==> config.mk <==
export PLATFORM = asap7
export DESIGN_NAME = store_monitor
export DESIGN_NICKNAME = d
export VERILOG_FILES = /design/src/rtl/riscv_tb_pkg.sv /design/src/rtl/sync_fifo.sv /design/src/rtl/store_monitor.sv
export SDC_FILE = /design/constraint.sdc
export NUM_CORES = 1
export LEC_CHECK = 0
export BUFFER_PORTS_ARGS = -buffer_cell BUFx4_ASAP7_75t_R
export CAP_MARGIN = 5
export CORE_MARGIN = 1
export CORE_UTILIZATION = 60
export CORNER = BC
export CTS_BUF_LIST = BUFx2_ASAP7_75t_R
export DETAILED_ROUTE_END_ITERATION = 6
export PLACE_DENSITY = 0.78
export SLEW_MARGIN = 20
export SYNTH_ARGS = -nofsm -noshare
export SYNTH_HDL_FRONTEND = slang
export SYNTH_SLANG_ARGS = --single-unit
==> constraint.sdc <==
# times in ps, capacitances in fF
create_clock -name clk -period 710 [get_ports clk]
set_input_delay 142 -clock clk [delete_from_list [all_inputs] [get_ports clk]]
set_output_delay 142 -clock clk [all_outputs]
set_load 2 [all_outputs]
==> src/rtl/riscv_tb_pkg.sv <==
// rtl/riscv_tb_pkg.sv - shared monitor state encoding and tohost defaults
package riscv_tb_pkg;

   typedef enum logic [1:0] {
      RUN     = 2'd0,
      PASS    = 2'd1,
      FAIL    = 2'd2,
      TIMEOUT = 2'd3
   } monState_t;

   localparam logic [31:0] DEFAULT_TOHOST_ADDR = 32'd100;
   localparam logic [31:0] DEFAULT_PASS_VALUE  = 32'd25;

endpackage

==> src/rtl/sync_fifo.sv <==
// rtl/sync_fifo.sv - first-word fall-through synchronous FIFO
module sync_fifo #(
   parameter int WIDTH = 64,
   parameter int DEPTH = 8
) (
   input  logic                   clk,
   input  logic                   rst,
   input  logic                   push,
   input  logic                   pop,
   input  logic [WIDTH-1:0]       din,
   output logic [WIDTH-1:0]       dout,
   output logic                   valid,
   output logic [$clog2(DEPTH):0] count,
   output logic                   full
);

   localparam int AW = $clog2(DEPTH);

   logic [WIDTH-1:0] mem [DEPTH];
   logic [AW-1:0]    wrPtr;
   logic [AW-1:0]    rdPtr;
   logic             doPush;
   logic             doPop;

   assign valid  = (count != '0);
   assign full   = (count == (AW+1)'(DEPTH));
   assign doPop  = pop && valid;
   // A full FIFO still accepts a push when the head leaves in the same edge.
   assign doPush = push && (!full || doPop);
   assign dout   = valid ? mem[rdPtr] : '0;

   always_ff @(posedge clk) begin
      if (doPush) begin
         mem[wrPtr] <= din;
      end
   end

   always_ff @(posedge clk) begin
      if (rst) begin
         wrPtr <= '0;
         rdPtr <= '0;
         count <= '0;
      end else begin
         if (doPush) begin
            wrPtr <= wrPtr + 1'b1;
         end
         if (doPop) begin
            rdPtr <= rdPtr + 1'b1;
         end
         case ({doPush, doPop})
            2'b10:   count <= count + 1'b1;
            2'b01:   count <= count - 1'b1;
            default: count <= count;
         endcase
      end
   end

endmodule

==> src/rtl/store_monitor.sv <==
// rtl/store_monitor.sv - store bus logger with tohost pass/fail/timeout detection
module store_monitor #(
   parameter int          DEPTH       = 8,
   parameter logic [31:0] TOHOST_ADDR = riscv_tb_pkg::DEFAULT_TOHOST_ADDR,
   parameter logic [31:0] PASS_VALUE  = riscv_tb_pkg::DEFAULT_PASS_VALUE,
   parameter int          TIMEOUT     = 200
) (
   input  logic                   clk,
   input  logic                   rst,
   input  logic                   MemWrite,
   input  logic [31:0]            DataAddr,
   input  logic [31:0]            WriteData,
   input  logic                   pop,
   output logic                   log_valid,
   output logic [31:0]            log_addr,
   output logic [31:0]            log_data,
   output logic [$clog2(DEPTH):0] log_count,
   output logic                   overflow,
   output logic                   done,
   output logic                   pass,
   output logic                   fail,
   output logic                   timeout,
   output logic [15:0]            cycle_count
);

   import riscv_tb_pkg::*;

   monState_t   stateQ;
   monState_t   stateD;
   logic        storeEn;
   logic        tohostHit;
   logic        logPush;
   logic        fifoFull;
   logic [63:0] fifoDout;

   // The TIMEOUT parameter hides the enum literal, so the state is named by scope.
   always_comb begin
      stateD    = stateQ;
      storeEn   = (MemWrite == 1'b1);
      tohostHit = storeEn && (DataAddr == TOHOST_ADDR);
      logPush   = 1'b0;
      if (stateQ == RUN) begin
         logPush = storeEn;
         if (tohostHit) begin
            stateD = (WriteData == PASS_VALUE) ? PASS : FAIL;
         end else if (cycle_count == 16'(TIMEOUT - 1)) begin
            stateD = riscv_tb_pkg::TIMEOUT;
         end
      end
   end

   always_ff @(posedge clk) begin
      if (rst) begin
         stateQ      <= RUN;
         cycle_count <= '0;
         overflow    <= 1'b0;
      end else begin
         stateQ <= stateD;
         // Count stops on the deciding edge so it reports where the run ended.
         if (stateQ == RUN && stateD == RUN) begin
            cycle_count <= cycle_count + 16'd1;
         end
         if (logPush && fifoFull && !(pop && log_valid)) begin
            overflow <= 1'b1;
         end
      end
   end

   sync_fifo #(
      .WIDTH(64),
      .DEPTH(DEPTH)
   ) logFifo (
      .clk  (clk),
      .rst  (rst),
      .push (logPush),
      .pop  (pop),
      .din  ({DataAddr, WriteData}),
      .dout (fifoDout),
      .valid(log_valid),
      .count(log_count),
      .full (fifoFull)
   );

   assign log_addr = fifoDout[63:32];
   assign log_data = fifoDout[31:0];
   assign done     = (stateQ != RUN);
   assign pass     = (stateQ == PASS);
   assign fail     = (stateQ == FAIL);
   assign timeout  = (stateQ == riscv_tb_pkg::TIMEOUT);

endmodule

Yosys cells after proc, flatten, opt, wreduce, memory -nomap -nowiden
Memory sizes are Yosys's and may differ from the RTL's. A register that Yosys moved wholly into a read port is not among the register bits. Cells that the tools add are included. Widths: inputs -> output; s select.

Add/sub/neg operators: 5. Equality and inequality tests: 9. Mux-type cells: 11. Reductions and logical operators: 14.

Operator list (number): $mux 64 (1); $eq 32x5->1 const B (1); $eq 32x7->1 const B (1); $add 16x1->16 const B (1); $eq 16x8->1 const B (1); $mux 2 (4); $pmux 4 s2 (1); $add 3x1->3 const B (2); $eq 2x2->1 const B (3); $logic_and 1x1->1 (6); $mux 3 (2); $add 4x1->4 const B (1); $eq 2x1->1 const B (2); $eq 4x4->1 const B (1); $logic_not 2->1 (2); $reduce_bool 2->1 (2); $reduce_bool 4->1 (1); $sub 4x1->4 const B (1); $mux 1 (3); $logic_not 1->1 (2); $logic_or 1x1->1 (1).

Flip-flop bits (word level): 29. Bits in writable memories: 512. Output and inout port bits: 90. Memories kept: 1.

Memory list: logFifo.mem (depth 8, width 64, read ports 1, clocked after Yosys merged registers in 1, wr ports 1, line sync_fifo.sv:19) `logic [WIDTH-1:0] mem [DEPTH];`.

Logic depth before layout (Yosys ltp)
Gate-level depths: netlist of the first run.

Depth in word-level cells: 6. Depth in mapped cells: 9.

Modules after synthesis
From an unflattened synthesis of the first run, not the netlist that was laid out.

Cells, all modules: 2955. Area total of the unflattened synthesis: 376.864 µm².

By module, submodules not included: sync_fifo (times used 1, cells an instance 2797, area an instance 359.178 µm², seq. area each 153.090 µm²); store_monitor (times used 1, cells an instance 158, area an instance 17.686 µm², seq. area each 5.540 µm²).

Least setup slack after synthesis of the first run
OpenSTA, ideal clock, no wires.

Kind: input-to-reg. From: input port DataAddr[13]. To: register cycle_count[2]. Data arrival time: 319.4 ps. Required time: 694.8 ps. Path slack: 375.4 ps. Cell stages on the path: 8. Cell sequence: BUFx2 -> OR4x1 -> OR5x1 -> OR4x2 -> OA21x2 -> BUFx12f -> NAND2x2 -> AND3x2.

Cells in the longest elaborated chain, start to end: 6.

RTL lines: start, declared (line store_monitor.sv:11) `input logic [31:0] DataAddr,`; $eq 32x7->1 (line store_monitor.sv:40) `tohostHit = storeEn && (DataAddr == TOHOST_ADDR);`; $logic_and 1x1->1 (line store_monitor.sv:40); $mux 2 (line store_monitor.sv:44) `if (tohostHit) begin`; $mux 2 (line store_monitor.sv:42) `if (stateQ == RUN) begin`; $logic_not 2->1 (line store_monitor.sv:60) `if (stateQ == RUN && stateD == RUN) begin`; $logic_and 1x1->1 (line store_monitor.sv:60); end signal, assigned (line store_monitor.sv:61) `cycle_count <= cycle_count + 16'd1;`; end, declared (line store_monitor.sv:23) `output logic [15:0] cycle_count`.

No other way between the ends. A chain may end at the register's enable or synchronous reset.

==> results of run 1 <==
cell type report:
cell class / count / area share [%]
Clock buffer: 136 / 2.57
Clock inverter: 22 / 0.355
Tap cell: 182 / 1.38
Inverter: 299 / 3.40
Sequential cell: 544 / 41.1
Timing Repair Buffer: 193 / 5.42
Multi-Input combinational cell: 1883 / 45.8
worst reg2reg max path, stage by stage, from the launching register on:
cell,delay [ps]
DFFHQNx1,58
INVx2,39
BUFx3,64
AND3x4,87
BUFx3,112
NOR2x1,38
AO21x1,19
how the worst max path moves through the flow:
stage / startpoint / to / slack (ps)
after floorplan: DataAddr[13] / cycle_count[2]$_SDFFE_PP0P_ / 375
after global placement: MemWrite / logFifo.mem[4][18]$_DFFE_PP_ / 263
after detailed placement: flip-flop / log_data[27] / 259
after CTS: flip-flop / log_addr[25] / 166
after global routing: flip-flop / log_addr[24] / 108
final: flip-flop / log_addr[30] / 122
cells by family (layout without fill, tap and decap cells):
kind of cell	count (synthesis)	in the layout
adders and majority gates	1	1
AOI/OAI and AO/OA	865	865
xor gates and xnor gates	5	5
buffers and inverters	595	650
and+or+nand+nor	1012	1012
DFF	544	544
stage by stage:
stage | setup slack (ps) | util, %
3_5_place_dp | 259 | 61.2
3_3_place_gp | 263 | 61.2
2_1_floorplan | 375 | -
4_1_cts | 166 | 63.1
6_report | 122 | 63.4
5_1_grt | 108 | 63.4
cell usage in the layout (no fill, tap or decap), types with 4 or more instances in the layout:
master,n
AND3x4,6
INVx2,22
BUFx2,136
AND4x1,4
BUFx4,157
AND2x2,12
DFFHQNx1,541
OAI21x1,5
OA211x2,260
INVx1,295
AOI21x1,5
AO21x1,525
OR3x1,136
OA21x2,66
AND3x1,80
BUFx6f,6
XNOR2x2,4
OR4x1,21
OR2x2,6
BUFx16f,6
BUFx3,24
NAND2x1,263
OR5x1,8
NOR2x1,460
registers in the layout, indices dropped and copies added (netlist names), named ones only:
name	cells
logFifo.mem	512
cycle_count	16
logFifo.count	4
logFifo.rdPtr	3
logFifo.wrPtr	3
stateQ	2
overflow	1
power by group through the flow:
stage / registers [mW] / logic, mW / clock network, mW
final: 1.83 / 1.53 / 0.684
after global routing: 1.85 / 1.59 / 0.728
after CTS: 1.85 / 1.49 / 0.688
after detailed placement: 1.90 / 1.49 / 0
after global placement: 1.89 / 1.47 / 0
after floorplan: 1.85 / 1.25 / 0
layer usage:
metal | track usage, % | vias up | routed length [µm]
M2 | 28.5 | 13700 | 2860
M7 | 0 | - | 0
M3 | 25.2 | 1535 | 3630
M5 | 2.53 | 2 | 173
M6 | 0 | 0 | 1
M1 | - | 9956 | -
M4 | 3.42 | 211 | 849
==> results.sh, run 1 <==
export IMPL_outcome="complete, no violations"
export IMPL_layout_min_cycle_time_ps=588
export IMPL_diodes=0
export IMPL_regArea_um2=159
export IMPL_hold_path_class="flip-flop to flip-flop"
export IMPL_post_dp_hpwl_mm=4.28
export IMPL_multiInputGateArea_um2=177
export IMPL_avgRoutedWirePerCell_um=2.30
export IMPL_rrSetupSlack_ps=287
export IMPL_final_nets=3082
export IMPL_yosys_cell_count_top_type="DFFHQNx1"
export IMPL_finalClockSkew_ps=11.3
export IMPL_synth_compound_area_share_pct=23.0
export IMPL_io_pins=158
export IMPL_instances_no_fill=3259
export IMPL_io_buffer_count=157
export IMPL_yosys_area_share_simple_pct=24.3
export IMPL_ant_nets=0
export IMPL_synth_top_area_cell="DFFHQNx1"
export IMPL_holdPathEnd="cycle_count[3]$_SDFFE_PP0P_"
export IMPL_p_sw_share_pct=32.4
export IMPL_min_path_cells=1
export IMPL_grt_pass1_vias=23300
export IMPL_p_int_mw=2.73
export IMPL_grt_pass1_wl_mm=11.7
export IMPL_whs_ps=44.4
export IMPL_die_h_um=26.8
export IMPL_synth_xor_area_share_pct=0.217
export IMPL_dr_total_vias=25400
export IMPL_critical_path_class="flip-flop to primary output"
export IMPL_h_tree_depth=3
export IMPL_max_cap_violations=0
export IMPL_root_buffer="BUFx2"
export IMPL_min_delay_start="cycle_count[3]$_SDFFE_PP0P_"
export IMPL_crit_family="flip-flops"
export IMPL_power_leakage_nw=248
export IMPL_core_um2=609
export IMPL_cpMaxStageDelayCell="DFFHQNx2"
export IMPL_p_switching_mw=1.31
export IMPL_synth_comb_area_leader="simple AND/OR/NAND/NOR gates"
export IMPL_ctsHoldBuffers=0
export IMPL_cp_buffers_inverters=3
export IMPL_irDropWorstVdd_mv=2.91
export IMPL_area_growth_syn_to_layout_pct=4.41
export IMPL_tightest_slew_ps=261
export IMPL_synthAdderAreaFrac_pct=0.0552
export IMPL_p_per_area_nw_per_um2=10500
export IMPL_slew_headroom_pct=18.4
export IMPL_path_cells="INVx2 > BUFx3 > OA211x2 > OR3x1 > AND3x1 > BUFx4"
export IMPL_via_per_inst=7.80
export IMPL_synth_area_leaders="DFFHQNx1, AO21x1, NOR2x1, OA211x2, NAND2x1"
export IMPL_drc=0
export IMPL_synthesis_area_um2=370
export IMPL_rr_endpoint="logFifo.mem[4][18]$_DFFE_PP_"
export IMPL_fp_dieW_um=26.8
export IMPL_drt_iter0_markers=532
export IMPL_crit_path_end_kind="primary output"
export IMPL_synth_flop_cell="DFFHQNx1"
export IMPL_crit_path_max_fanout=82
export IMPL_drt_total_wl_mm=7.51
export IMPL_cp_num_cells=6
export IMPL_ys_seq_area_share_pct=42.9
export IMPL_drive_above_1_share_pct=23.6
export IMPL_async_flop_share_pct=0
export IMPL_grt_ovfl_total=0
export IMPL_synthCells=3022
export IMPL_cp_required_ps=568
export IMPL_rows=91
export IMPL_die_area_um2=719
export IMPL_ys_ff_latch=544
export IMPL_gr_usage_all_layers_pct=12.3
export IMPL_postCtsSetupBuffers=0
export IMPL_place_area_um2=373
export IMPL_p_clk_share_pct=16.9
export IMPL_clockBufferDepth=3
export IMPL_cts_resized_gates=0
export IMPL_dr_pass1_iters=6
export IMPL_synth_distinct_cells=36
export IMPL_finalSetupTns_ps=0
export IMPL_p_comb_share_pct=37.8
export IMPL_synth_top_area_share_pct=42.9
export IMPL_slew_viol_final=0
export IMPL_hold_viol_final=0
export IMPL_startpoint_type="flip-flop"
export IMPL_clk_pin_slew_ps=21
export IMPL_r2r_start="logFifo.wrPtr[2]$_SDFFE_PP0P_"
export IMPL_pwr_share_seq_pct=45.3
export IMPL_max_clock_freq_mhz=1700
export IMPL_yosysWarnings=1
export IMPL_grt_max_degree=113
export IMPL_grt_setup_unrepaired="no"
export IMPL_clock_sinks=544
export IMPL_syn_avg_cell_area_um2=0.122
export IMPL_dp_cells=3095
export IMPL_power_mw=4.04
export IMPL_synth_nets=3091
export IMPL_critPathArrivalTime_ps=446
export IMPL_final_area_um2=386
export IMPL_synthTopCellsByCount="DFFHQNx1, AO21x1, NOR2x1, INVx1, BUFx2"
export IMPL_setup_viol=0
export IMPL_period_share_pct=82.8
export IMPL_start_util_pct=60.7
export IMPL_nFillCells=3142
export IMPL_rr_worst_depth=6
export IMPL_cp_slowest_stage_delay_ps=93
export IMPL_cts_tree="done"
export IMPL_clk_latency_ps=86
export IMPL_gp_congestion=0.549
export IMPL_cts_buffers=92
Note: power is estimated with default switching activity, not from simulation.
==> run 2, diff against run 1 <==
Settings changed: CORE_UTILIZATION 60 to 57, PLACE_DENSITY 0.78 to 0.77.
Clock period 710 ps to 500 ps, I/O delays scaled along.
==> run 2 against run 1 <==
Against the previous run: design area increased by 0.40%; die area rose by 4.9%; via count rose by 1.3%; critical path type unchanged; critical endpoint is now log_data[6]; largest power group unchanged; highest routed layer is now M5.
==> results.sh, run 2 (synthesis results as in run 1) <==
export IMPL_outcome="complete, no violations"
export IMPL_p_per_area_nw_per_um2=14600
export IMPL_via_per_inst=7.76
export IMPL_grt_pass1_vias=23400
export IMPL_post_dp_hpwl_mm=4.56
export IMPL_crit_path_max_fanout=80
export IMPL_final_nets=3096
export IMPL_gp_congestion=0.556
export IMPL_cts_buffers=91
export IMPL_drt_iter0_markers=621
export IMPL_clk_latency_ps=84
export IMPL_die_h_um=27.5
export IMPL_finalSetupTns_ps=0
export IMPL_largest_register_ffs=512
export IMPL_avgRoutedWirePerCell_um=2.30
export IMPL_final_common_cell="DFFHQNx1"
export IMPL_drc=0
export IMPL_layout_min_cycle_time_ps=484
export IMPL_whs_ps=32.0
export IMPL_core_um2=646
export IMPL_crit_path_end_kind="primary output"
export IMPL_max_cap_violations=0
export IMPL_clk_pin_slew_ps=21
export IMPL_root_buffer="BUFx2"
export IMPL_postCtsSetupBuffers=0
export IMPL_tightest_slew_ps=286
export IMPL_irDropWorstVdd_mv=3.98
export IMPL_drive_above_1_share_pct=23.7
export IMPL_dr_pass1_iters=4
export IMPL_area_growth_syn_to_layout_pct=4.82
export IMPL_regArea_um2=159
export IMPL_h_tree_depth=3
export IMPL_slew_viol_final=0
export IMPL_period_share_pct=96.8
export IMPL_diodes=0
export IMPL_slew_headroom_pct=10.7
export IMPL_clock_sinks=544
export IMPL_cts_tree="done"
export IMPL_dr_total_vias=25800
export IMPL_io_pins=158
export IMPL_grt_max_degree=129
export IMPL_rows=94
export IMPL_clockBufferDepth=3
export IMPL_grt_ovfl_total=0
export IMPL_hold_viol_final=0
export IMPL_setup_viol=0
export IMPL_reg_largest_list="logFifo.mem (512), cycle_count (16), logFifo.count (4)"
export IMPL_ctsHoldBuffers=0
export IMPL_die_area_um2=754
export IMPL_critPathArrivalTime_ps=384
export IMPL_io_buffer_count=157
export IMPL_critical_path_class="flip-flop to primary output"
export IMPL_power_leakage_nw=248
export IMPL_grt_pass1_wl_mm=11.8
export IMPL_hold_path_class="primary input to flip-flop"
export IMPL_cp_required_ps=400
export IMPL_gr_usage_all_layers_pct=11.8
export IMPL_start_util_pct=57.3
export IMPL_cts_resized_gates=0
export IMPL_startpoint_type="flip-flop"
export IMPL_mostFrequentLayoutCells="DFFHQNx1, AO21x1, NOR2x1, INVx1, NAND2x1"
export IMPL_fp_dieW_um=27.5
export IMPL_finalClockSkew_ps=7.95
export IMPL_grt_setup_unrepaired="no"
export IMPL_top_register="logFifo.mem"
export IMPL_max_clock_freq_mhz=2070
export IMPL_multiInputGateArea_um2=177
export IMPL_nFillCells=3428
export IMPL_drt_total_wl_mm=7.62
export IMPL_ant_nets=0
==> run 2: per-stage QoR <==
step	instance area [µm²]	worst slack [ps]	cells	util [%]	total power, mW
2_1_floorplan	370	207	3022	-	4.39
3_3_place_gp	377	96.1	3170	58.4	4.76
3_5_place_dp	377	90.0	3170	58.4	4.79
4_1_cts	388	47.2	3317	60.0	5.68
5_1_grt	388	0.944	3317	60.0	5.85
6_report	388	16.2	3317	60.0	5.67
==> run 2: critical path, stage by stage, from the launching register on <==
cell,delay (ps)
DFFHQNx3,89
BUFx24,44
OA211x2,50
OR3x1,22
AND3x1,13
BUFx4,19
==> run 2: power by group <==
part | switching [mW] | leakage (nW) | internal (mW) | total, mW
clock network | 0.589 | 6.22 | 0.345 | 0.934
logic | 0.929 | 162 | 1.21 | 2.14
registers | 0.315 | 80.0 | 2.29 | 2.60
==> run 2: final timing paths <==
path | startpoint | endpoint | slack, ps | depth (start not counted)
setup / recovery | flip-flop | log_data[6] | 16 | 5
hold / removal | rst | cycle_count[10]$_SDFFE_PP0P_ | 32 | 2
hold reg to reg | cycle_count[3]$_SDFFE_PP0P_ | cycle_count[3]$_SDFFE_PP0P_ | 44 | 1
setup reg to reg | stateQ[0]$_SDFF_PP0_ | logFifo.mem[3][42]$_DFFE_PP_ | 108 | 7
==> run 2: metal layers <==
layer	global-route usage [%]	wire length [µm]	vias to the layer above
M1	-	-	9974
M2	28.6	2910	14000
M3	23.8	3640	1565
M4	2.95	869	232
M5	2.35	195	0
M6	0	0	0
M7	0	0	-
==> run 2: final cells by class <==
cell class	count	share of cell area (%)
sequential	544	41.0
multi-input combinational	1883	45.6
clock buffer	128	2.41
timing repair buffer	208	5.60
inverter	299	3.39
tap	236	1.78
clock inverter	19	0.293
==> run 3, diff against run 2 <==
Settings changed: CORE_MARGIN 1 to 2.5, CORE_UTILIZATION 57 to 60, PLACE_DENSITY 0.77 to 0.78.
Clock period 500 ps to 463 ps, I/O delays scaled along.
==> run 3 against run 2 <==
Against the previous run: critical endpoint is now log_data[7]; cell count is 1.4% lower; die area increased by 18%; power increased by 8.4%; sequential share of layout area is 0.096 points higher; first-iteration DRC count up 5.8%; clock skew hardly changed; clock power is 11% higher; utilization up 3.6 points; global-route usage fell by 1.6 points; combinational power rose by 7%; routed wire length is 2.0% higher.
==> results.sh, run 3 (synthesis results as in run 1) <==
export IMPL_io_buffer_count=157
export IMPL_ant_nets=0
export IMPL_tightest_slew_ps=172
export IMPL_mostFrequentLayoutCells="DFFHQNx1, AO21x1, NOR2x1, INVx1, NAND2x1"
export IMPL_m3_length_mm=3.64
export IMPL_critical_path_class="flip-flop to primary output"
export IMPL_top_register="logFifo.mem"
export IMPL_reg_largest_list="logFifo.mem (512), cycle_count (16), logFifo.count (4)"
export IMPL_hold_path_class="primary input to flip-flop"
export IMPL_grt_setup_unrepaired="no"
export IMPL_grt_max_degree=129
export IMPL_hold_viol_final=0
export IMPL_max_cap_violations=0
export IMPL_power_leakage_nw=249
export IMPL_final_nets=3100
export IMPL_drt_iter0_markers=657
export IMPL_slew_viol_final=0
export IMPL_drt_m2_wl_mm=2.93
export IMPL_final_common_cell="DFFHQNx1"
export IMPL_crit_path_end_kind="primary output"
export IMPL_core_um2=608
export IMPL_grt_pass1_wl_mm=12.0
export IMPL_slew_headroom_pct=46.1
export IMPL_via_per_inst=7.83
export IMPL_drc=0
export IMPL_gp_congestion=0.548
export IMPL_clock_sinks=544
export IMPL_finalSetupTns_ps=0
export IMPL_grt_pass1_vias=23300
export IMPL_h_tree_depth=3
export IMPL_period_share_pct=96.7
export IMPL_crit_path_max_fanout=44
export IMPL_dr_wl_m4_um=978
export IMPL_startpoint_type="flip-flop"
export IMPL_irDropWorstVdd_mv=3.60
export IMPL_avgRoutedWirePerCell_um=2.38
export IMPL_clk_pin_slew_ps=19
export IMPL_fp_dieW_um=29.8
export IMPL_finalClockSkew_ps=7.96
export IMPL_die_h_um=29.8
export IMPL_power_mw=6.15
export IMPL_setup_viol=0
export IMPL_clockBufferDepth=3
export IMPL_dr_pass1_iters=4
export IMPL_root_buffer="BUFx2"
export IMPL_cts_resized_gates=0
export IMPL_drt_total_wl_mm=7.77
export IMPL_io_pins=158
export IMPL_start_util_pct=60.8
export IMPL_clk_latency_ps=84
export IMPL_postCtsSetupBuffers=0
export IMPL_grt_ovfl_total=0
export IMPL_cts_buffers=93
export IMPL_post_dp_hpwl_mm=4.75
export IMPL_rrSetupSlack_ps=140
export IMPL_finalWorstSetupSlack_ps=15.2
export IMPL_outcome="complete, no violations"
export IMPL_cp_required_ps=370
export IMPL_gr_usage_all_layers_pct=10.2
export IMPL_drive_above_1_share_pct=23.9
export IMPL_diodes=0
export IMPL_layout_min_cycle_time_ps=448
export IMPL_place_area_um2=376
export IMPL_rows=91
export IMPL_p_per_area_nw_per_um2=15900
export IMPL_final_util_pct=63.6
export IMPL_critPathArrivalTime_ps=355
export IMPL_die_area_um2=889
export IMPL_area_growth_syn_to_layout_pct=4.58
export IMPL_largest_register_ffs=512
export IMPL_max_clock_freq_mhz=2230
export IMPL_ctsHoldBuffers=0
export IMPL_cts_tree="done"
export IMPL_dr_total_vias=25600
export IMPL_final_area_um2=387
export IMPL_place_ws_ps=109
run 3: changes by cell type in the layout (fill, tap and decap cells not counted):
cell    previous run  this run
INVx3              2         3
BUFx24             1         0
BUFx2            128       137
INVx2             21        16
BUFx6f            15        22
BUFx3             35        31
run 3: cell type report:
class                           instances  area (µm²)
Fill cell                            3190         221
Timing Repair Buffer                  210        21.9
Clock inverter                         15       0.919
Inverter                              299        13.1
Clock buffer                          137        9.99
Sequential cell                       544         159
Multi-Input combinational cell       1883         177
Tap cell                              182        5.31
run 3: worst paths after layout:
kind                                  from                            to  depth (start not counted)
max                              flip-flop                   log_data[7]                          6
min                                    rst  cycle_count[10]$_SDFFE_PP0P_                          2
min reg2reg  logFifo.rdPtr[0]$_SDFFE_PP0P_                     flip-flop                          2
max reg2reg           stateQ[0]$_SDFF_PP0_  logFifo.mem[4][15]$_DFFE_PP_                          7
run 3: stage by stage:
stage	cells	hold WS [ps]
finish	3270	26.9
global route	3270	15.8
CTS	3270	18.9
detailed placement	3118	44.6
global placement	3118	43.3
floorplan	3022	40.8
run 3: critical path: stages, from the launching register on:
cell and delay (ps):
DFFHQNx3 80, BUFx6f 35, BUFx6f 27, OA211x2 39, OR3x1 22, AND3x1 13, BUFx4 19
run 3: per-layer routing:
layer | vias up | GRT usage [%] | share of wire (%)
M5 | 2 | 2.31 | 2.7
M2 | 13800 | 23.7 | 38
M7 | - | 0.118 | 0.12
M3 | 1617 | 20.2 | 47
M1 | 9986 | - | -
M4 | 223 | 3.33 | 13
M6 | 2 | 0.00677 | 0
run 3: power breakdown:
group	total [mW]	switching, mW	internal [mW]
clock network	1.04	0.645	0.395
logic	2.30	1.01	1.29
registers	2.81	0.338	2.47
